This run uses the IHP SG13G2 PDK with a modified .lib file. The gates' delay, capacitance and power values were changed, so the results differ from those of the original IHP SG13G2. The other PDK files (.lef, .gds, wire RC) are unchanged.

### config.mk
export PLATFORM = ihp-sg13g2
export DESIGN_NAME = cache_control_flat
export DESIGN_NICKNAME = d
export VERILOG_FILES = /design/src/rtl/cache_control_if.sv /design/src/rtl/cache_control.sv /design/src/flat_wrapper.sv
export SDC_FILE = /design/constraint.sdc
export NUM_CORES = 1
export LEC_CHECK = 0
export ABC_AREA = 1
export BUFFER_PORTS_ARGS = -buffer_cell sg13g2_buf_2
export CAP_MARGIN = 20
export CELL_PAD_IN_SITES_DETAIL_PLACEMENT = 1
export CELL_PAD_IN_SITES_GLOBAL_PLACEMENT = 1
export CORE_MARGIN = 20
export CORE_UTILIZATION = 47
export CTS_CLUSTER_DIAMETER = 50
export DETAILED_ROUTE_END_ITERATION = 10
export LIB_FILES = /design/modified/sg13g2_stdcell_typ_1p20V_25C.lib
export PLACE_DENSITY = 0.86
export SLEW_MARGIN = 20
export SYNTH_ARGS = -nofsm -noshare
export SYNTH_HDL_FRONTEND = slang
export SYNTH_SLANG_ARGS = --single-unit
### constraint.sdc
create_clock -name clk -period 3.5 [get_ports clk]
set_input_delay 0.175 -clock clk [delete_from_list [all_inputs] [get_ports clk]]
set_output_delay 0.175 -clock clk [all_outputs]
set_load 0.005 [all_outputs]
### src/rtl/cache_control_if.sv
// Control bundle between the cache sequencer, the CPU request port, physical memory
// and the cache datapath. The master side is the sequencer; the slave side is everything around it.
interface cache_control_if;
    logic       mem_read;
    logic       mem_write;
    logic       mem_resp;
    logic       pmem_read;
    logic       pmem_write;
    logic       pmem_resp;
    logic       hit;
    logic       dirty_out;
    logic       tag_load;
    logic       valid_load;
    logic       dirty_load;
    logic       dirty_in;
    logic [1:0] writing;

    modport master (
        input  mem_read, mem_write, pmem_resp, hit, dirty_out,
        output mem_resp, pmem_read, pmem_write, tag_load, valid_load,
               dirty_load, dirty_in, writing
    );

    modport slave (
        output mem_read, mem_write, pmem_resp, hit, dirty_out,
        input  mem_resp, pmem_read, pmem_write, tag_load, valid_load,
               dirty_load, dirty_in, writing
    );
endinterface

### src/rtl/cache_control.sv
// Sequencer for a direct-mapped, write-back, write-allocate cache: hit/miss handling,
// victim writeback, line refill, and saturating hit/miss/writeback counters.
module cache_control #(
    parameter int CNT_WIDTH = 32
) (
    input  logic                 clk,
    input  logic                 rst_n,
    cache_control_if.master      bus,
    input  logic                 perf_clear,
    output logic [CNT_WIDTH-1:0] hit_count,
    output logic [CNT_WIDTH-1:0] miss_count,
    output logic [CNT_WIDTH-1:0] wb_count
);

    typedef enum logic [1:0] {
        IDLE      = 2'd0,
        WRITEBACK = 2'd1,
        ALLOCATE  = 2'd2
    } state_t;

    localparam logic [1:0] WR_FILL = 2'b00;
    localparam logic [1:0] WR_CPU  = 2'b01;
    localparam logic [1:0] WR_HOLD = 2'b10;

    state_t state;
    logic   req;
    logic   hit_evt;
    logic   miss_evt;
    logic   wb_evt;
    logic   alloc_done;
    logic   alloc_done_p1;

    function automatic logic [CNT_WIDTH-1:0] sat_inc(input logic [CNT_WIDTH-1:0] v,
                                                      input logic en);
        if (en && (v != {CNT_WIDTH{1'b1}}))
            return v + CNT_WIDTH'(1);
        return v;
    endfunction

    assign req = bus.mem_read | bus.mem_write;

    // Outputs are decoded from state and inputs, and all forced idle while rst_n is low.
    always_comb begin
        bus.mem_resp   = 1'b0;
        bus.pmem_read  = 1'b0;
        bus.pmem_write = 1'b0;
        bus.tag_load   = 1'b0;
        bus.valid_load = 1'b0;
        bus.dirty_load = 1'b0;
        bus.dirty_in   = 1'b0;
        bus.writing    = WR_HOLD;
        hit_evt        = 1'b0;
        miss_evt       = 1'b0;
        wb_evt         = 1'b0;
        alloc_done     = 1'b0;
        if (rst_n) begin
            unique case (state)
                IDLE: begin
                    if (req) begin
                        if (bus.hit) begin
                            bus.mem_resp = 1'b1;
                            // The re-check right after a refill is the same miss, not a new hit.
                            hit_evt      = ~alloc_done_p1;
                            if (bus.mem_write) begin
                                bus.writing    = WR_CPU;
                                bus.dirty_load = 1'b1;
                                bus.dirty_in   = 1'b1;
                            end
                        end else begin
                            miss_evt = 1'b1;
                        end
                    end
                end
                WRITEBACK: begin
                    bus.pmem_write = 1'b1;
                    if (bus.pmem_resp) begin
                        bus.dirty_load = 1'b1;
                        wb_evt         = 1'b1;
                    end
                end
                ALLOCATE: begin
                    bus.pmem_read = 1'b1;
                    if (bus.pmem_resp) begin
                        bus.writing    = WR_FILL;
                        bus.tag_load   = 1'b1;
                        bus.valid_load = 1'b1;
                        bus.dirty_load = 1'b1;
                        alloc_done     = 1'b1;
                    end
                end
                default: ;
            endcase
        end
    end

    always_ff @(posedge clk) begin
        if (!rst_n) begin
            state         <= IDLE;
            alloc_done_p1 <= 1'b0;
            hit_count     <= '0;
            miss_count    <= '0;
            wb_count      <= '0;
        end else begin
            alloc_done_p1 <= alloc_done;
            unique case (state)
                IDLE:      if (miss_evt) state <= bus.dirty_out ? WRITEBACK : ALLOCATE;
                WRITEBACK: if (bus.pmem_resp) state <= ALLOCATE;
                ALLOCATE:  if (bus.pmem_resp) state <= IDLE;
                default:   state <= IDLE;
            endcase
            if (perf_clear) begin
                hit_count  <= '0;
                miss_count <= '0;
                wb_count   <= '0;
            end else begin
                hit_count  <= sat_inc(hit_count, hit_evt);
                miss_count <= sat_inc(miss_count, miss_evt);
                wb_count   <= sat_inc(wb_count, wb_evt);
            end
        end
    end

endmodule

### src/flat_wrapper.sv
// flat-port wrapper written by rule: the top's interface ports become plain ports
module cache_control_flat 
#(
    parameter int CNT_WIDTH = 32
)
  (clk, rst_n, perf_clear, hit_count, miss_count, wb_count, bus_mem_read, bus_mem_write, bus_pmem_resp, bus_hit, bus_dirty_out, bus_mem_resp, bus_pmem_read, bus_pmem_write, bus_tag_load, bus_valid_load, bus_dirty_load, bus_dirty_in, bus_writing);
  cache_control_if bus_i ();
  input  logic clk;
  input  logic rst_n;
  input  logic perf_clear;
  output logic [CNT_WIDTH-1:0] hit_count;
  output logic [CNT_WIDTH-1:0] miss_count;
  output logic [CNT_WIDTH-1:0] wb_count;
  input wire logic [$bits(bus_i.mem_read)-1:0] bus_mem_read;
  input wire logic [$bits(bus_i.mem_write)-1:0] bus_mem_write;
  input wire logic [$bits(bus_i.pmem_resp)-1:0] bus_pmem_resp;
  input wire logic [$bits(bus_i.hit)-1:0] bus_hit;
  input wire logic [$bits(bus_i.dirty_out)-1:0] bus_dirty_out;
  output wire logic [$bits(bus_i.mem_resp)-1:0] bus_mem_resp;
  output wire logic [$bits(bus_i.pmem_read)-1:0] bus_pmem_read;
  output wire logic [$bits(bus_i.pmem_write)-1:0] bus_pmem_write;
  output wire logic [$bits(bus_i.tag_load)-1:0] bus_tag_load;
  output wire logic [$bits(bus_i.valid_load)-1:0] bus_valid_load;
  output wire logic [$bits(bus_i.dirty_load)-1:0] bus_dirty_load;
  output wire logic [$bits(bus_i.dirty_in)-1:0] bus_dirty_in;
  output wire logic [$bits(bus_i.writing)-1:0] bus_writing;
  assign bus_i.mem_read = bus_mem_read;
  assign bus_i.mem_write = bus_mem_write;
  assign bus_i.pmem_resp = bus_pmem_resp;
  assign bus_i.hit = bus_hit;
  assign bus_i.dirty_out = bus_dirty_out;
  assign bus_mem_resp = bus_i.mem_resp;
  assign bus_pmem_read = bus_i.pmem_read;
  assign bus_pmem_write = bus_i.pmem_write;
  assign bus_tag_load = bus_i.tag_load;
  assign bus_valid_load = bus_i.valid_load;
  assign bus_dirty_load = bus_i.dirty_load;
  assign bus_dirty_in = bus_i.dirty_in;
  assign bus_writing = bus_i.writing;
  cache_control #(.CNT_WIDTH(CNT_WIDTH)) u_core (.clk(clk), .rst_n(rst_n), .bus(bus_i), .perf_clear(perf_clear), .hit_count(hit_count), .miss_count(miss_count), .wb_count(wb_count));
endmodule
### ihp-sg13g2_excerpts/config.mk
# From ihp-sg13g2/config.mk (excerpt)
# A value set with ?= is a default, which the design's own settings replace.
export DONT_USE_CELLS += \
sg13g2_lgcp_1 \
sg13g2_sighold \
sg13g2_slgcp_1 \
sg13g2_dfrbp_2
export CORE_MARGIN ?= 17.5
export PLACE_DENSITY ?= 0.65
export MIN_ROUTING_LAYER    ?= Metal2
export MAX_ROUTING_LAYER    ?= Metal5
### ihp-sg13g2_excerpts/tech.lef
# From ihp-sg13g2/lef/sg13g2_tech.lef (excerpt)
LAYER Metal2
  TYPE ROUTING ;
  DIRECTION VERTICAL ;
  PITCH 0.48 ;
  WIDTH 0.20 ;
END Metal2
LAYER Metal3
  TYPE ROUTING ;
  DIRECTION HORIZONTAL ;
  PITCH 0.42 ;
  WIDTH 0.20 ;
END Metal3
LAYER Metal4
  TYPE ROUTING ;
  DIRECTION VERTICAL ;
  PITCH 0.48 ;
  WIDTH 0.20 ;
END Metal4
LAYER Metal5
  TYPE ROUTING ;
  DIRECTION HORIZONTAL ;
  PITCH 0.42 ;
  WIDTH 0.20 ;
END Metal5
# From ihp-sg13g2/lef/sg13g2_stdcell.lef (excerpt)
SITE CoreSite
  CLASS CORE ;
  SIZE 0.48 BY 3.78 ;
END CoreSite
### ihp-sg13g2_excerpts/setRC.tcl
# From ihp-sg13g2/setRC.tcl (excerpt)
# kohm/um and pF/um, for estimates until the routed wires are extracted.
set_layer_rc -layer Metal2 -resistance 2.53519E-03 -capacitance 1.69121E-04
set_layer_rc -layer Metal3 -resistance 1.54329E-03 -capacitance 1.82832E-04
set_layer_rc -layer Metal4 -resistance 6.31424E-04 -capacitance 1.66454E-04
set_layer_rc -layer Metal5 -resistance 6.84051E-04 -capacitance 8.57431E-05
set_wire_rc -signal -resistance 2.07259E-03 -capacitance 1.73072E-04
set_wire_rc -clock -resistance 2.48603E-03 -capacitance 1.44812E-04
### ihp-sg13g2_excerpts/modified/cells.lib
/* Modified .lib (not the original IHP SG13G2 values) */
/* An excerpt, not the whole library; the values are the modified ones that the flow read. It holds,
   for a selection of cell families, the type with the most instances after synthesis of run 1. Some
   cells of the worst setup path after layout of run 1 are included. Delay tables are given for some
   arcs of that path, cut to the rows and columns near its slews and loads. The other tables are
   samples, cut to their first index points. Everything else is left out. */
/* /design/modified/sg13g2_stdcell_typ_1p20V_25C.lib (modified) */
library (sg13g2_stdcell_typ_1p20V_25C) {
  delay_model : table_lookup;
  capacitive_load_unit (1,pf);
  leakage_power_unit : "1pW";
  time_unit : "1ns";
  voltage_unit : "1V";
  nom_voltage : 1.2;
  power_lut_template (POWER_7x7ds1) {
    variable_1 : input_transition_time;
    variable_2 : total_output_net_capacitance;
  }
  lu_table_template (TIMING_DELAY_7x7ds1) {
    variable_1 : input_net_transition;
    variable_2 : total_output_net_capacitance;
  }
  power_lut_template (passive_POWER_7x1ds1) {
    variable_1 : input_transition_time;
  }
  cell (sg13g2_a21oi_1) {
    area : 9.072;
    cell_leakage_power : 100.74;
    pin (Y) {
      direction : "output";
      function : "!((A1*A2)+B1)";
      timing () {
        related_pin : "A1";
        timing_sense : negative_unate;
        timing_type : combinational;
        cell_rise (TIMING_DELAY_7x7ds1) {
          index_1 ("0.0186, 0.0966");
          index_2 ("0.001, 0.0234, 0.039");
          values ( \
            "0.0698962, 0.266267, 0.400417", \
            "0.108245, 0.314631, 0.449412" \
          );
        }
      }
    }
    pin (A1) {
      direction : "input";
      capacitance : 0.00247141;
    }
    pin (A2) {
      direction : "input";
      capacitance : 0.00250058;
    }
    pin (B1) {
      direction : "input";
      capacitance : 0.0023602;
    }
  }
  cell (sg13g2_and2_1) {
    area : 9.072;
    cell_leakage_power : 118.345;
    pin (X) {
      direction : "output";
      function : "(A*B)";
      timing () {
        related_pin : "A";
        timing_sense : positive_unate;
        timing_type : combinational;
        cell_rise (TIMING_DELAY_7x7ds1) {
          index_1 ("0.0966, 0.174, 0.3294");
          index_2 ("0.001, 0.0234");
          values ( \
            "0.0837141, 0.143008", \
            "0.101669, 0.161666", \
            "0.127046, 0.189522" \
          );
        }
      }
    }
    pin (A) {
      direction : "input";
      capacitance : 0.00233916;
    }
    pin (B) {
      direction : "input";
      capacitance : 0.00233323;
    }
  }
  cell (sg13g2_buf_1) {
    area : 7.2576;
    cell_leakage_power : 91.5631;
    pin (X) {
      direction : "output";
      function : "A";
      timing () {
        related_pin : "A";
        timing_sense : positive_unate;
        timing_type : combinational;
        cell_fall (TIMING_DELAY_7x7ds1) {
          index_1 ("0.0186, 0.0966, 0.174");
          index_2 ("0.001, 0.0234, 0.039");
          values ( \
            "0.0658729, 0.134864, 0.178468", \
            "0.106852, 0.17767, 0.221356", \
            "0.131776, 0.20433, 0.248152" \
          );
        }
      }
    }
    pin (A) {
      direction : "input";
      capacitance : 0.00244446;
    }
  }
  cell (sg13g2_dfrbpq_1) {
    area : 48.9888;
    cell_leakage_power : 520.726;
    pin (Q) {
      direction : "output";
      function : "IQ";
      timing () {
        related_pin : "CLK";
        timing_sense : non_unate;
        timing_type : rising_edge;
        cell_rise (TIMING_DELAY_7x7ds1) {
          index_1 ("0.0186, 0.0966");
          index_2 ("0.001, 0.0234, 0.039");
          values ( \
            "0.146933, 0.208263, 0.24898", \
            "0.18225, 0.24412, 0.284946" \
          );
        }
      }
    }
    pin (CLK) {
      direction : "input";
      capacitance : 0.00310204;
      internal_power () {
        rise_power (passive_POWER_7x1ds1) {
          index_1 ("0.0186, 0.0966, 0.174");
          values ( \
            "0.0171225, 0.0165238, 0.0165647" \
          );
        }
      }
    }
    pin (D) {
      direction : "input";
      capacitance : 0.00158997;
    }
    pin (RESET_B) {
      direction : "input";
      capacitance : 0.00569706;
    }
    ff (IQ,IQN) {
      clear : "RESET_B'";
      clocked_on : "CLK";
      next_state : "D";
    }
  }
  cell (sg13g2_inv_1) {
    area : 5.4432;
    cell_leakage_power : 69.9336;
    pin (Y) {
      direction : "output";
      function : "!(A)";
      timing () {
        related_pin : "A";
        timing_sense : negative_unate;
        timing_type : combinational;
        cell_rise (TIMING_DELAY_7x7ds1) {
          index_1 ("0.0186, 0.0966");
          index_2 ("0.001, 0.0234");
          values ( \
            "0.0238551, 0.0984804", \
            "0.0462067, 0.14776" \
          );
        }
      }
    }
    pin (A) {
      direction : "input";
      capacitance : 0.00209324;
    }
  }
  cell (sg13g2_nand2_1) {
    area : 7.2576;
    cell_leakage_power : 75.5584;
    pin (Y) {
      direction : "output";
      function : "!(A*B)";
    }
    pin (A) {
      direction : "input";
      capacitance : 0.00227988;
    }
    pin (B) {
      direction : "input";
      capacitance : 0.00235271;
    }
  }
  cell (sg13g2_nand2_2) {
    area : 10.8864;
    pin (Y) {
      direction : "output";
      function : "!(A*B)";
      timing () {
        related_pin : "A";
        timing_sense : negative_unate;
        timing_type : combinational;
        cell_fall (TIMING_DELAY_7x7ds1) {
          index_1 ("0.0186, 0.0966, 0.174, 0.3294");
          index_2 ("0.001, 0.0468");
          values ( \
            "0.0316453, 0.146475", \
            "0.0554772, 0.193669", \
            "0.0689237, 0.234661", \
            "0.0870225, 0.299155" \
          );
        }
      }
    }
    pin (A) {
      direction : "input";
      capacitance : 0.00441738;
    }
    pin (B) {
      direction : "input";
      capacitance : 0.00451337;
    }
  }
  cell (sg13g2_nand3_1) {
    area : 9.072;
    pin (Y) {
      direction : "output";
      function : "!(A*B*C)";
      timing () {
        related_pin : "A";
        timing_sense : negative_unate;
        timing_type : combinational;
        cell_fall (TIMING_DELAY_7x7ds1) {
          index_1 ("0.0966, 0.174");
          index_2 ("0.001, 0.0234, 0.039");
          values ( \
            "0.0791395, 0.247472, 0.354168", \
            "0.0976218, 0.287655, 0.396462" \
          );
        }
      }
    }
    pin (A) {
      direction : "input";
      capacitance : 0.00227502;
    }
    pin (B) {
      direction : "input";
      capacitance : 0.0023775;
    }
    pin (C) {
      direction : "input";
      capacitance : 0.00235354;
    }
  }
  cell (sg13g2_nor2_1) {
    area : 7.2576;
    cell_leakage_power : 61.3634;
    pin (Y) {
      direction : "output";
      function : "!(A+B)";
      timing () {
        related_pin : "B";
        timing_sense : negative_unate;
        timing_type : combinational;
        cell_rise (TIMING_DELAY_7x7ds1) {
          index_1 ("0.0186, 0.0966");
          index_2 ("0.001, 0.0234, 0.039");
          values ( \
            "0.0287094, 0.135986, 0.208961", \
            "0.0472378, 0.164582, 0.237639" \
          );
        }
      }
      internal_power () {
        related_pin : "B";
        rise_power (POWER_7x7ds1) {
          index_1 ("0.0186, 0.0966, 0.174");
          index_2 ("0.001, 0.0234");
          values ( \
            "0.00347819, 0.00412875", \
            "0.0033483, 0.00373434", \
            "0.00358824, 0.0036999" \
          );
        }
      }
    }
    pin (A) {
      direction : "input";
      capacitance : 0.0031319;
    }
    pin (B) {
      direction : "input";
      capacitance : 0.00300663;
    }
  }
  cell (sg13g2_nor4_1) {
    area : 10.8864;
    pin (Y) {
      direction : "output";
      function : "!(A+B+C+D)";
      timing () {
        related_pin : "D";
        timing_sense : negative_unate;
        timing_type : combinational;
        cell_rise (TIMING_DELAY_7x7ds1) {
          index_1 ("0.0186, 0.0966, 0.174, 0.3294, 0.6408");
          index_2 ("0.001, 0.0234");
          values ( \
            "0.0577387, 0.275954", \
            "0.0775497, 0.29659", \
            "0.092937, 0.318542", \
            "0.115205, 0.365257", \
            "0.147403, 0.44855" \
          );
        }
      }
    }
    pin (A) {
      direction : "input";
      capacitance : 0.00307635;
    }
    pin (B) {
      direction : "input";
      capacitance : 0.00309309;
    }
    pin (C) {
      direction : "input";
      capacitance : 0.0030615;
    }
    pin (D) {
      direction : "input";
      capacitance : 0.00291757;
    }
  }
  cell (sg13g2_o21ai_1) {
    area : 9.072;
    cell_leakage_power : 75.984;
    pin (Y) {
      direction : "output";
      function : "!((A1+A2)*B1)";
      timing () {
        related_pin : "A1";
        timing_sense : negative_unate;
        timing_type : combinational;
        cell_rise (TIMING_DELAY_7x7ds1) {
          index_1 ("0.0186, 0.0966");
          index_2 ("0.001, 0.0234");
          values ( \
            "0.0728572, 0.243753", \
            "0.10393, 0.279075" \
          );
        }
      }
    }
    pin (A1) {
      direction : "input";
      capacitance : 0.00296696;
    }
    pin (A2) {
      direction : "input";
      capacitance : 0.00293973;
    }
    pin (B1) {
      direction : "input";
      capacitance : 0.00282447;
    }
  }
  cell (sg13g2_tiehi) {
    area : 7.2576;
    cell_leakage_power : 41.2269;
    pin (L_HI) {
      direction : "output";
      function : "1";
    }
  }
  cell (sg13g2_xnor2_1) {
    area : 14.5152;
    cell_leakage_power : 120.756;
    pin (Y) {
      direction : "output";
      function : "!(A^B)";
      timing () {
        related_pin : "A";
        timing_sense : non_unate;
        timing_type : combinational;
        cell_rise (TIMING_DELAY_7x7ds1) {
          index_1 ("0.0186, 0.0966");
          index_2 ("0.001, 0.0234");
          values ( \
            "0.0446048, 0.15286", \
            "0.067189, 0.179238" \
          );
        }
      }
      internal_power () {
        related_pin : "B";
        rise_power (POWER_7x7ds1) {
          index_1 ("0.0186, 0.0966");
          index_2 ("0.001, 0.0234, 0.039");
          values ( \
            "0.00787511, 0.00784238, 0.00766372", \
            "0.0075413, 0.00769737, 0.00765944" \
          );
        }
      }
    }
    pin (A) {
      direction : "input";
      capacitance : 0.00466609;
    }
    pin (B) {
      direction : "input";
      capacitance : 0.0042233;
    }
  }
}
The following results are with the modified .lib, not the original.
## Word-level counts from Yosys, hierarchy flattened

Cells that the tools add are included.

- Flip-flop bits (word level): 99
- Bits in latches: 0
- Bits in writable memories: 0
- Bits in read-only memories: 0
- Bits of input ports: 8
- Logic and storage cells: 77
- Memories kept: 0

- Add/sub/neg operators: 3
- $mul: 0
- Divide/modulo/power cells: 0
- $lt $le $gt $ge: 0
- Equality and inequality tests: 8
- Shift operators: 0
- Multiplexer cells: 51
- Bitwise gates (word level): 3
- Reductions and logical operators: 7

Operators with widths:

| cell | number |
|---|---|
| adder 32 x 1 -> 32 bit, second input constant | 3 |
| two-way mux 32 bit | 3 |
| != test 32 bit, second input constant | 3 |
| two-way mux 1 bit | 36 |
| two-way mux 2 bit | 9 |
| one-hot mux 2 bit (3 select lines) | 1 |
| != test 2 bit, second input constant | 2 |
| one-hot mux 2 bit (2 select lines) | 1 |
| OR reduction 2 bit | 2 |
| logical AND 1 bit | 3 |
| AND reduction 3 bit | 1 |
| equality test 2 x 1 -> 1 bit, second input constant | 1 |
| equality test 2 bit, second input constant | 1 |
| zero test 2 bit | 1 |
| != test 2 x 1 -> 1 bit, second input constant | 1 |
| inverter 1 bit | 2 |
| one-hot mux 1 bit (2 select lines) | 1 |
| OR 1 bit | 1 |

## Depth between registers and ports, before layout

Gate-level depths: netlist of run 1.

- Depth in word-level cells: 9
- Depth in mapped cells: 23
- Depth with buffers taken out: 22

## Worst setup path after synthesis of run 1

No wires, ideal clock.

- Path type: flip-flop to flip-flop
- From: register u_core.hit_count[0]
- To: register u_core.hit_count[12]
- Library setup time: 0.119 ns
- Data arrival time: 1.969 ns
- Slack: 1.411 ns
- Cell stages (with the launch flop): 20
- Path buffers: 4
- Clock period less this slack: 2.089 ns
- Cells stage by stage: dfrbpq_1 -> nand2_2 -> nor4_2 -> nand3_1 -> buf_4 -> nor4_2 -> nand3_1 -> nor4_2 -> nand3_1 -> buf_4 -> nor4_1 -> nand3_1 -> nor4_1 -> and2_1 -> nor2_1 -> inv_2 -> buf_8 -> buf_8 -> nor2_1 -> nor3_1

- Longest elaborated chain between the ends: 5

RTL lines:

| element | RTL line | text |
|---|---|---|
| start, declared | cache_control.sv:10 | `output logic [CNT_WIDTH-1:0] hit_count,` |
| start signal, assigned | cache_control.sv:116 | `hit_count <= sat_inc(hit_count, hit_evt);` |
| parallel branches: the longest is 5 deep, another holds adder 32 x 1 -> 32 bit | -- |  |

Several ways; the timed one is not identified. The select of a mux whose other input is x is not followed.
A chain may end at the register's enable or synchronous reset.

## Final worst setup path of run 1

- From: register u_core.hit_count[0]
- To: register u_core.hit_count[9]

The elaborated chain is that of the path after synthesis.

## Use of the excerpt's cells after synthesis of run 1

Cells by type:

| cell | number | area of all instances (µm²) |
|---|---|---|
| nor2_1 | 261 | 1894.2 |
| dfrbpq_1 | 99 | 4849.9 |
| inv_1 | 75 | 408.2 |
| xnor2_1 | 57 | 827.4 |
| nand2_1 | 33 | 239.5 |
| a21oi_1 | 17 | 154.2 |
| nand3_1 | 16 | 145.2 |
| buf_1 | 12 | 87.1 |
| nand2_2 | 10 | 108.9 |
| and2_1 | 10 | 90.7 |
| nor4_1 | 8 | 87.1 |
| o21ai_1 | 3 | 27.2 |
| tiehi | 1 | 7.3 |
| other types (16) | 140 | 1507.7 |
| all cells | 742 | 10434.5 |

## Worst setup path after layout of run 1, arc by arc

Loads are pin plus wire capacitance. Wire resistance can move a delay away from a plain table lookup.

- Path type: flip-flop to flip-flop
- Clock arrival at the launching flip-flop: 0.3985 ns

Arcs:

| cell | timing arc | transitions | wire delay to the input (ns) | slew at the input (ns) | output load (pF) | arc delay (ns) | arrival at the output (ns) |
|---|---|---|---|---|---|---|---|
| dfrbpq_1 | CLK -> Q | rise -> rise | 0.0000 | 0.0402 | 0.0244 | 0.2205 | 0.6190 |
| nand2_2 | A -> Y | rise -> fall | 0.0003 | 0.0985 | 0.0176 | 0.1061 | 0.7254 |
| nor4_2 | D -> Y | fall -> rise | 0.0003 | 0.0841 | 0.0117 | 0.1199 | 0.8456 |
| nand3_1 | A -> Y | rise -> fall | 0.0001 | 0.1286 | 0.0252 | 0.2759 | 1.1216 |
| nor4_2 | D -> Y | fall -> rise | 0.0006 | 0.2605 | 0.0102 | 0.1456 | 1.2678 |
| nand3_1 | A -> Y | rise -> fall | 0.0001 | 0.1374 | 0.0228 | 0.2638 | 1.5316 |
| nor4_2 | D -> Y | fall -> rise | 0.0007 | 0.2455 | 0.0149 | 0.1686 | 1.7009 |
| nand3_1 | A -> Y | rise -> fall | 0.0001 | 0.1632 | 0.0242 | 0.2871 | 1.9881 |
| nor4_1 | D -> Y | fall -> rise | 0.0004 | 0.2569 | 0.0053 | 0.1501 | 2.1387 |
| nand3_1 | A -> Y | rise -> fall | 0.0001 | 0.1413 | 0.0044 | 0.1173 | 2.2561 |
| nor4_1 | D -> Y | fall -> rise | 0.0000 | 0.0901 | 0.0124 | 0.1869 | 2.4430 |
| and2_1 | A -> X | rise -> rise | 0.0002 | 0.2099 | 0.0042 | 0.1162 | 2.5594 |
| nor2_1 | B -> Y | rise -> fall | 0.0000 | 0.0314 | 0.0088 | 0.0364 | 2.5958 |
| buf_1 | A -> X | fall -> fall | 0.0000 | 0.0348 | 0.0388 | 0.1867 | 2.7826 |
| buf_1 | A -> X | fall -> fall | 0.0002 | 0.1564 | 0.0377 | 0.2381 | 3.0210 |
| nor2b_1 | A -> Y | fall -> rise | 0.0003 | 0.1533 | 0.0079 | 0.0947 | 3.1159 |
| nor2_1 | A -> Y | rise -> fall | 0.0001 | 0.0816 | 0.0042 | 0.0453 | 3.1613 |
| nor2_1 | B -> Y | fall -> rise | 0.0000 | 0.0286 | 0.0032 | 0.0419 | 3.2032 |

- Data arrival time: 3.2033 ns
- Data required time: 3.7834 ns
- Slack: 0.5802 ns

The following results are with the modified .lib, not the original.
==> flow_summary.ini, run 1 <==
[run_status]
status = complete, but fails checks
violations = fanout limit

[worst_setup_path]
r2r_start = u_core.hit_count[0]
crit_type = register to register
crit_path_start_kind = register
slowest_stage = nand3_1
cp-startpoint = u_core.hit_count[0]
cp.arrival_ns = 3.20
cp_max_fo = 8
cp.required_ns = 3.78
rr_worst_depth = 17
r2r-end = u_core.hit_count[9]
critical_path.most_common_cell = nand3_1
crit_chain = nand2_2, nor4_2, nand3_1, nor4_2, nand3_1, nor4_2, nand3_1, nor4_1, nand3_1, nor4_1, and2_1, nor2_1, buf_1, buf_1, nor2b_1, nor2_1, nor2_1
crit_path_end = u_core.hit_count[9]
endpoint_kind = register
r2r_slack_ns = 0.58
max_stage_delay_ns = 0.29

[cells_and_area]
final_util_pct = 60.7
fin_area_um2 = 13000
antenna_cells = 0
layout.cells.non_filler = 986
drive_above_1_share_pct = 18.1
area_growth_pct = 24.2
fill_cells = 1547
final_nets = 983

[synth]
yosysWarningCount = 1
synth_seq_cells = 99
synth_area_um2 = 10400
synthCells = 742
seq_area_frac_synth_pct = 46.5
yosysUniqueCellTypes = 29
synth_ff_type = dfrbpq_1
syn_area_per_cell_um2 = 14.1

[place]
placed_area_um2 = 12100
port-buffer-count = 112
dpl.cell_count = 956
place_congestion = 0.549
preCtsSetupSlack_ns = 0.569
hpwl_um = 17700

[floorplan]
nWellTaps = 0
io_pins = 113
start_util_pct = 48.8
dieArea_um2 = 35700
rows = 38
die_x_um = 189
die_h_um = 189
core_um2 = 21400

[detailed_routing]
drt_iter0_drc = 164
wl_per_cell_um = 22.3
antenna_left = 0
drt_wl_total_um = 22000
route.metal4.wl_um = 274
drc = 0
routed-wl-metal3_um = 8890
vias = 5007
viasPerCell = 5.08
drt_pass1_iterations = 4
wl_metal2_um = 12800

[sta]
hold_slack_ns = 0.0211
tightest_slew_ns = 0.278
setup-violations-final = 0
finalHoldViolCount = 0
maxSlewViolCount = 0
final.setup_skew_ns = 0.00659
slew_headroom_pct = 88.9
setup_slack_ns = 0.580
fin_crit_ns = 2.92
fin_crit_sh_pct = 83.4
rsz0062_at_grt = no
drv_fanout = 1
fmax_mhz = 342
tns_ns = 0

[clocking]
cts_buffers = 17
cts.sinks = 99
cts_buffer_depth = 2
post_cts_resized = 0
cts_hold_buf = 0
clk_pin_slew_ns = 0.04
ctsHtreeMaxLevel = 4
clk_latency_ns = 0.40
cts_tree = built
post_cts.repair.setup_buffers = 0
clock-root-buffer = buf_8

[grt]
grt_max_degree = 17
grtUsageTotal_pct = 8.37
gr-total-overflow = 0
antenna_found_initial = 0
grt_pass1_wl_um = 35300
grt_pass1_vias = 5376

[hold_path]
min_path_type = input port to register
hold_start = bus_dirty_out

[pwr]
p_sw_mw = 0.520
sw_frac_of_total_pct = 13.8
p_comb_share_pct = 5.6
internal-power_mw = 3.25
powerDensity_nw_per_um2 = 291
pwr-share-seq_pct = 64.5
clkPwrFrac_pct = 29.9
vdd_ir_drop_max_mv = 3.96
p_total_mw = 3.77
p_leak_nw = 359

[job]
maxCapViolCount = 0
kinds of logic after synthesis:
family                 synth area share [%]
flip-flops                             46.5
other                                0.0696
AND/OR/NAND/NOR                        35.6
buffers and inverters                  7.20
AO/OA/AOI/OAI                          2.19
XOR/XNOR                               8.49
final cells by class:
type | instances | area [µm²] | share of cell area (%)
repair buffers | 144 | 1250 | 9.67
inverters | 80 | 448 | 3.46
multi-input cells | 534 | 4830 | 37.2
clock buffers | 30 | 867 | 6.69
tie cells | 99 | 719 | 5.54
flip-flops and latches | 99 | 4850 | 37.4
worst max-delay path: cells and delay by family (launching register included):
family,cells,cell delay [ns]
and+or+nand+nor,15,2.18
DFF,1,0.22
buffers and inverters,2,0.43
layout by cell type, fill, tap and decap left out, drive strengths merged:
cell,synthesis,layout
nor3,57,57
a21o,2,2
dfrbpq,99,99
and2,10,10
a21oi,17,17
tiehi,1,99
nand4,2,2
xnor2,57,57
buf,28,174
inv,80,80
o21ai,3,3
nor4,14,14
nor2b,31,31
nand2b,5,5
xor2,4,4
and3,3,3
nand2,43,43
nand3,16,16
a22oi,2,2
nor2,268,268
cell usage after synthesis, types with 8 or more instances:
library cell	instances	area, µm²
nand2_2	10	109
nand2_1	33	240
inv_1	75	408
nor4_1	8	87.1
and2_1	10	90.7
nor3_1	52	472
nor2_1	261	1890
nand3_1	16	145
nor2b_1	31	281
a21oi_1	17	154
xnor2_1	57	827
dfrbpq_1	99	4850
buf_1	12	87.1
buf_2	8	72.6
worst min path at each step:
stage / endpoint / slack, ns / depth (start not counted)
global placement: u_core.wb_count[29] / 0.27 / 2
CTS: u_core.state[1] / 0.01 / 4
finish: u_core.state[1] / 0.02 / 4
detailed placement: u_core.miss_count[27] / 0.27 / 2
floorplan: u_core.wb_count[29] / 0.26 / 2
global route: u_core.state[1] / 0.03 / 4
flip-flops by register name, summed over array words and instances (netlist names):
register	count
u_core.wb_count	32
u_core.miss_count	32
u_core.alloc_done_p1	1
u_core.hit_count	32
u_core.state	2
power by group through the flow:
stage	registers [mW]	clock network, mW	logic [mW]
2_1_floorplan	2.46	0	0.154
3_3_place_gp	2.46	0	0.202
3_5_place_dp	2.46	0	0.211
4_1_cts	2.43	1.15	0.213
5_1_grt	2.43	1.19	0.239
6_report	2.43	1.13	0.212
metal layers:
| layer | track usage [%] | part of all wire [%] | up-vias |
|---|---|---|---|
| Metal1 | - | - | 2751 |
| Metal2 | 22.5 | 58 | 2200 |
| Metal3 | 12.2 | 40 | 56 |
| Metal4 | 0.0249 | 1.2 | 0 |
| Metal5 | 0 | 0 | - |
Power figures use the tool's default switching activity.
==> inputs of run 2 (changes only) <==
- CORE_UTILIZATION: 47 -> 44
- PLACE_DENSITY: 0.86 -> 0.81
- clock period: 3.5 -> 3 ns (I/O delays scaled with it)
The following results are with the modified .lib, not the original.
==> run 2 against run 1 <==
Against the previous run:
- the flow still finishes with violations (fanout limit)
- cell area is 1.1% higher
- largest cell class unchanged
- die area rose by 5.4%
- critical path type unchanged
- highest routed layer unchanged
- clock power up 18%
==> flow_summary.ini, run 2 (same netlist as run 1, synthesis figures left out) <==
[cells_and_area]
layout_common_cells = nor2_1, buf_2, dfrbpq_1, tiehi, inv_1
fill_cells = 1700
area_growth_pct = 25.6
layout.cells.non_filler = 1000
final_nets = 997
final-seq-area_um2 = 4850
reg_top3 = u_core.hit_count: 32 flops, u_core.miss_count: 32 flops, u_core.wb_count: 32 flops
antenna_cells = 0
layout_commonest_cell = nor2_1
drive_above_1_share_pct = 17.7
fin_area_um2 = 13100
final_util_pct = 56.4
multi_input_area_um2 = 4830

[pwr]
vdd_ir_drop_max_mv = 4.36
powerDensity_nw_per_um2 = 337
p_leak_nw = 437

[place]
dpl.cell_count = 963
port-buffer-count = 112
hpwl_um = 17700
preCtsSetupSlack_ns = 0.196
placed_area_um2 = 12100
place_congestion = 0.550

[clocking]
clock-root-buffer = buf_8
cts_buffers = 17
clk_pin_slew_ns = 0.04
cts_tree = built
clk_latency_ns = 0.40
post_cts_resized = 0
cts.sinks = 99
ctsHtreeMaxLevel = 4
cts_buffer_depth = 2

[floorplan]
start_util_pct = 44.9
io_pins = 113
rows = 40
nWellTaps = 0
die_x_um = 194
core_um2 = 23200
dieArea_um2 = 37600
die_h_um = 194

[sta]
fin_crit_sh_pct = 91.7
drv_fanout = 1
finalHoldViolCount = 0
tightest_slew_ns = 0.269
final.setup_skew_ns = 0.00741
fin_crit_ns = 2.75
fmax_mhz = 363
setup-violations-final = 0
maxSlewViolCount = 0
setup_slack_ns = 0.249
hold_slack_ns = 0.0162
slew_headroom_pct = 89.3

[detailed_routing]
antenna_left = 0
vias = 5071
drt_pass1_iterations = 4
top_layer = Metal4
route.metal4.wl_um = 126
wl_per_cell_um = 22.3
viasPerCell = 5.07
drt_iter0_drc = 204
routed-wl-metal3_um = 9380
wl_metal2_um = 12800
drt_wl_total_um = 22300
drc = 0

[grt]
grtUsageTotal_pct = 8.09
gr-total-overflow = 0
grt_pass1_wl_um = 35100
grt_max_degree = 17
grt_pass1_vias = 5413
antenna_found_initial = 0

[worst_setup_path]
cp.arrival_ns = 3.04
crit_path_start_kind = register
cp_max_fo = 8
endpoint_kind = register
cp.required_ns = 3.29
crit_type = register to register

[job]
maxCapViolCount = 0

[run_status]
status = complete, but fails checks
violations = fanout limit

[hold_path]
min_path_type = input port to register
[run 2: stage by stage]
stage	total power, mW	setup TNS, ns
after floorplan	3.05	0
after global placement	3.11	0
after detailed placement	3.12	0
after CTS	4.44	0
after global routing	4.53	-0.0989
final	4.42	0
[run 2: final timing paths]
| path | start | endpoint | slack (ns) | cells after the start |
|---|---|---|---|---|
| max | u_core.hit_count[2] | u_core.hit_count[0] | 0.25 | 18 |
| min | perf_clear | u_core.miss_count[25] | 0.02 | 3 |
| max reg2reg | u_core.hit_count[2] | u_core.hit_count[0] | 0.25 | 18 |
| min reg2reg | u_core.miss_count[10] | u_core.miss_count[10] | 0.29 | 2 |
[run 2: critical path, cell delays in order, from the launching register on]
cell and delay [ns]:
dfrbpq_1 0.22, inv_2 0.08, nor4_2 0.16, nand3_1 0.13, buf_4 0.14, nor4_2 0.11, nand3_1 0.13, buf_4 0.14
nor4_2 0.12, nand3_1 0.27, nor4_1 0.13, nand3_1 0.11, nor4_1 0.16, and2_1 0.11, nor2_1 0.06, buf_1 0.17
buf_1 0.22, xnor2_1 0.11, nor2_1 0.06
[run 2: what timing repair did]
item                       in CTS  in global routing
setup buffers                   0                  4
hold buffers                    3                  0
setup endpoints to repair       0                 23
hold endpoints to repair        2                  0
[run 2: area by class of cell]
type | count | share of cell area (%)
clock buffers | 30 | 6.62
inverters | 80 | 3.42
multi-input cells | 534 | 36.8
flip-flops and latches | 99 | 37.0
tie cells | 99 | 5.48
repair buffers | 158 | 10.6
[run 2: report_power, final]
group	total (mW)	switching [mW]	internal, mW
clock	1.33	0.443	0.882
combinational	0.256	0.155	0.102
sequential	2.84	0.0180	2.82
total	4.42	0.616	3.80
[run 2: per-layer routing]
metal | vias to the layer above | global-route usage (%)
Metal5 | - | 0
Metal3 | 22 | 12.3
Metal1 | 2787 | -
Metal4 | 0 | 0.0360
Metal2 | 2262 | 21.0
==> inputs of run 3 (changes only) <==
- CELL_PAD_IN_SITES_DETAIL_PLACEMENT: 1 -> 0
- CELL_PAD_IN_SITES_GLOBAL_PLACEMENT: 1 -> 2
- CORE_UTILIZATION: 44 -> 32
- CTS_CLUSTER_SIZE: default -> 6
- PLACE_DENSITY: 0.81 -> 0.77
- clock period: 3 -> 2.4 ns (I/O delays scaled with it)
The following results are with the modified .lib, not the original.
==> run 3 against run 2 <==
Against the previous run:
- the run still ends with fanout limit unresolved
- combinational power grew 62%
- clock skew shrank 0.00074 ns
- sequential cell count is the same
- clock power grew 26%
- total power grew 27%
- worst hold slack gained 0.0076 ns
- cell area grew 8.5%
- clock-buffer cell count is the same
==> flow_summary.ini, run 3 (same netlist as run 1, synthesis figures left out) <==
[grt]
gr-total-overflow = 0
antenna_found_initial = 0
grt_pass1_wl_um = 33700
grt_pass1_vias = 5349
grtUsageTotal_pct = 6.01
grt_max_degree = 17

[place]
port-buffer-count = 112
dpl.cell_count = 983
hpwl_um = 16800
place_congestion = 0.512
preCtsSetupSlack_ns = -0.0446

[cells_and_area]
layout_commonest_cell = nor2_1
area_growth_pct = 36.3
antenna_cells = 0
layout_common_cells = nor2_1, buf_2, tiehi
drive_above_1_share_pct = 25.6
final_nets = 1059
layout.cells.non_filler = 1062
fill_cells = 2043
reg_top3 = u_core.hit_count: 32 flops, u_core.miss_count: 32 flops, u_core.wb_count: 32 flops
final_util_pct = 44.5

[job]
maxCapViolCount = 0

[worst_setup_path]
crit_path_start_kind = register
endpoint_kind = register
cp.required_ns = 2.69
crit_type = register to register
cp.arrival_ns = 2.58
cp_max_fo = 8

[sta]
fin_crit_ns = 2.29
rsz0062_at_grt = yes
slew_headroom_pct = 85.5
drv_fanout = 1
maxSlewViolCount = 0
setup-violations-final = 0
final.setup_skew_ns = 0.00668
fmax_mhz = 436
tightest_slew_ns = 0.365
finalHoldViolCount = 0
fin_crit_sh_pct = 95.5
setup_slack_ns = 0.109
hold_slack_ns = 0.0238

[floorplan]
die_x_um = 221
core_um2 = 32000
die_h_um = 221
nWellTaps = 0
rows = 47
start_util_pct = 32.6
dieArea_um2 = 48700
io_pins = 113

[pwr]
p_leak_nw = 857
powerDensity_nw_per_um2 = 396
vdd_ir_drop_max_mv = 4.51

[detailed_routing]
routed-wl-metal3_um = 9930
vias = 5093
drt_pass1_iterations = 4
antenna_left = 0
wl_per_cell_um = 20.4
route.metal4.wl_um = 187
wl_metal2_um = 11500
drc = 0
drt_wl_total_um = 21600
drt_iter0_drc = 170
viasPerCell = 4.80

[run_status]
violations = fanout limit
status = complete, but fails checks

[clocking]
clock-root-buffer = buf_8
cts_tree = built
cts_buffers = 17
ctsHtreeMaxLevel = 4
cts_buffer_depth = 2
clk_latency_ns = 0.40
cts.sinks = 99
clk_pin_slew_ns = 0.04

[hold_path]
min_path_type = input port to register
==> run 3: cell count changes in the layout (fill, tap and decap cells not counted), moves of 7 or more <==
cell	delta
buf_8	+13
buf_1	+40
nor2_1	-53
nand2_2	+7
nand2_1	-7
nor2_2	+53
==> run 3: timing repair <==
| item | 4_1_cts | 5_1_grt |
|---|---|---|
| setup buffers | 0 | 46 |
| endpoints found under the hold margin | 5 | 0 |
| resized for setup | 3 | 101 |
| setup endpoints to repair | 12 | 69 |
| hold buffers | 4 | 0 |
| pin swaps | 0 | 39 |
==> run 3: path summary, 6_finish.rpt <==
check	from	endpoint	slack, ns	cells after the start
min	bus_pmem_resp	u_core.alloc_done_p1	0.02	3
max	u_core.wb_count[0]	u_core.wb_count[3]	0.11	23
max reg2reg	u_core.wb_count[0]	u_core.wb_count[3]	0.11	23
min reg2reg	u_core.miss_count[7]	u_core.miss_count[7]	0.28	2
==> run 3: final cells by class <==
cell class,instances,area (µm²),area share [%]
clock buffer,30,867,6.10
inverter,80,461,3.24
multi-input combinational,534,5100,35.8
sequential,99,4860,34.1
tie,99,719,5.05
timing repair buffer,220,2220,15.6
==> run 3: power by group <==
group          switching, mW  internal (mW)
Clock                  0.565           1.10
Sequential            0.0178           3.53
Combinational          0.214          0.201
==> run 3: layer usage <==
metal / vias to the layer above / GRT usage (%) / part of all wire, %
Metal1: 2911 / - / -
Metal3: 25 / 10.3 / 46
Metal2: 2157 / 14.1 / 53
Metal4: 0 / 0 / 0.86
Metal5: - / 0 / 0
==> run 3: stage by stage <==
stage                     total power [mW]  setup TNS [ns]  area (µm²)
after detailed placement              3.94          -0.117       12400
after floorplan                       3.81               0       11100
after CTS                             5.63               0       13400
after global placement                3.94          -0.357       12400
final                                 5.63               0       14200
after global routing                  5.79           -4.13       14200
==> run 3: critical path: stages (launching register included) <==
cell and delay (ns):
dfrbpq_2 0.18, nand2_2 0.07, nor2_2 0.06, nand2_2 0.07, nor2_2 0.06, nand2_2 0.07
nor2_2 0.06, nand2_2 0.07, nor2_2 0.06, nand2_2 0.07, nor3_2 0.10, nand2_2 0.10
nor3_2 0.10, nand3_1 0.16, nor3_2 0.11, and2_1 0.09, nand4_1 0.16, nor3_2 0.13
nor2_2 0.14, inv_8 0.10, buf_2 0.13, nor2_2 0.02, nor2_1 0.05, nor2_1 0.03
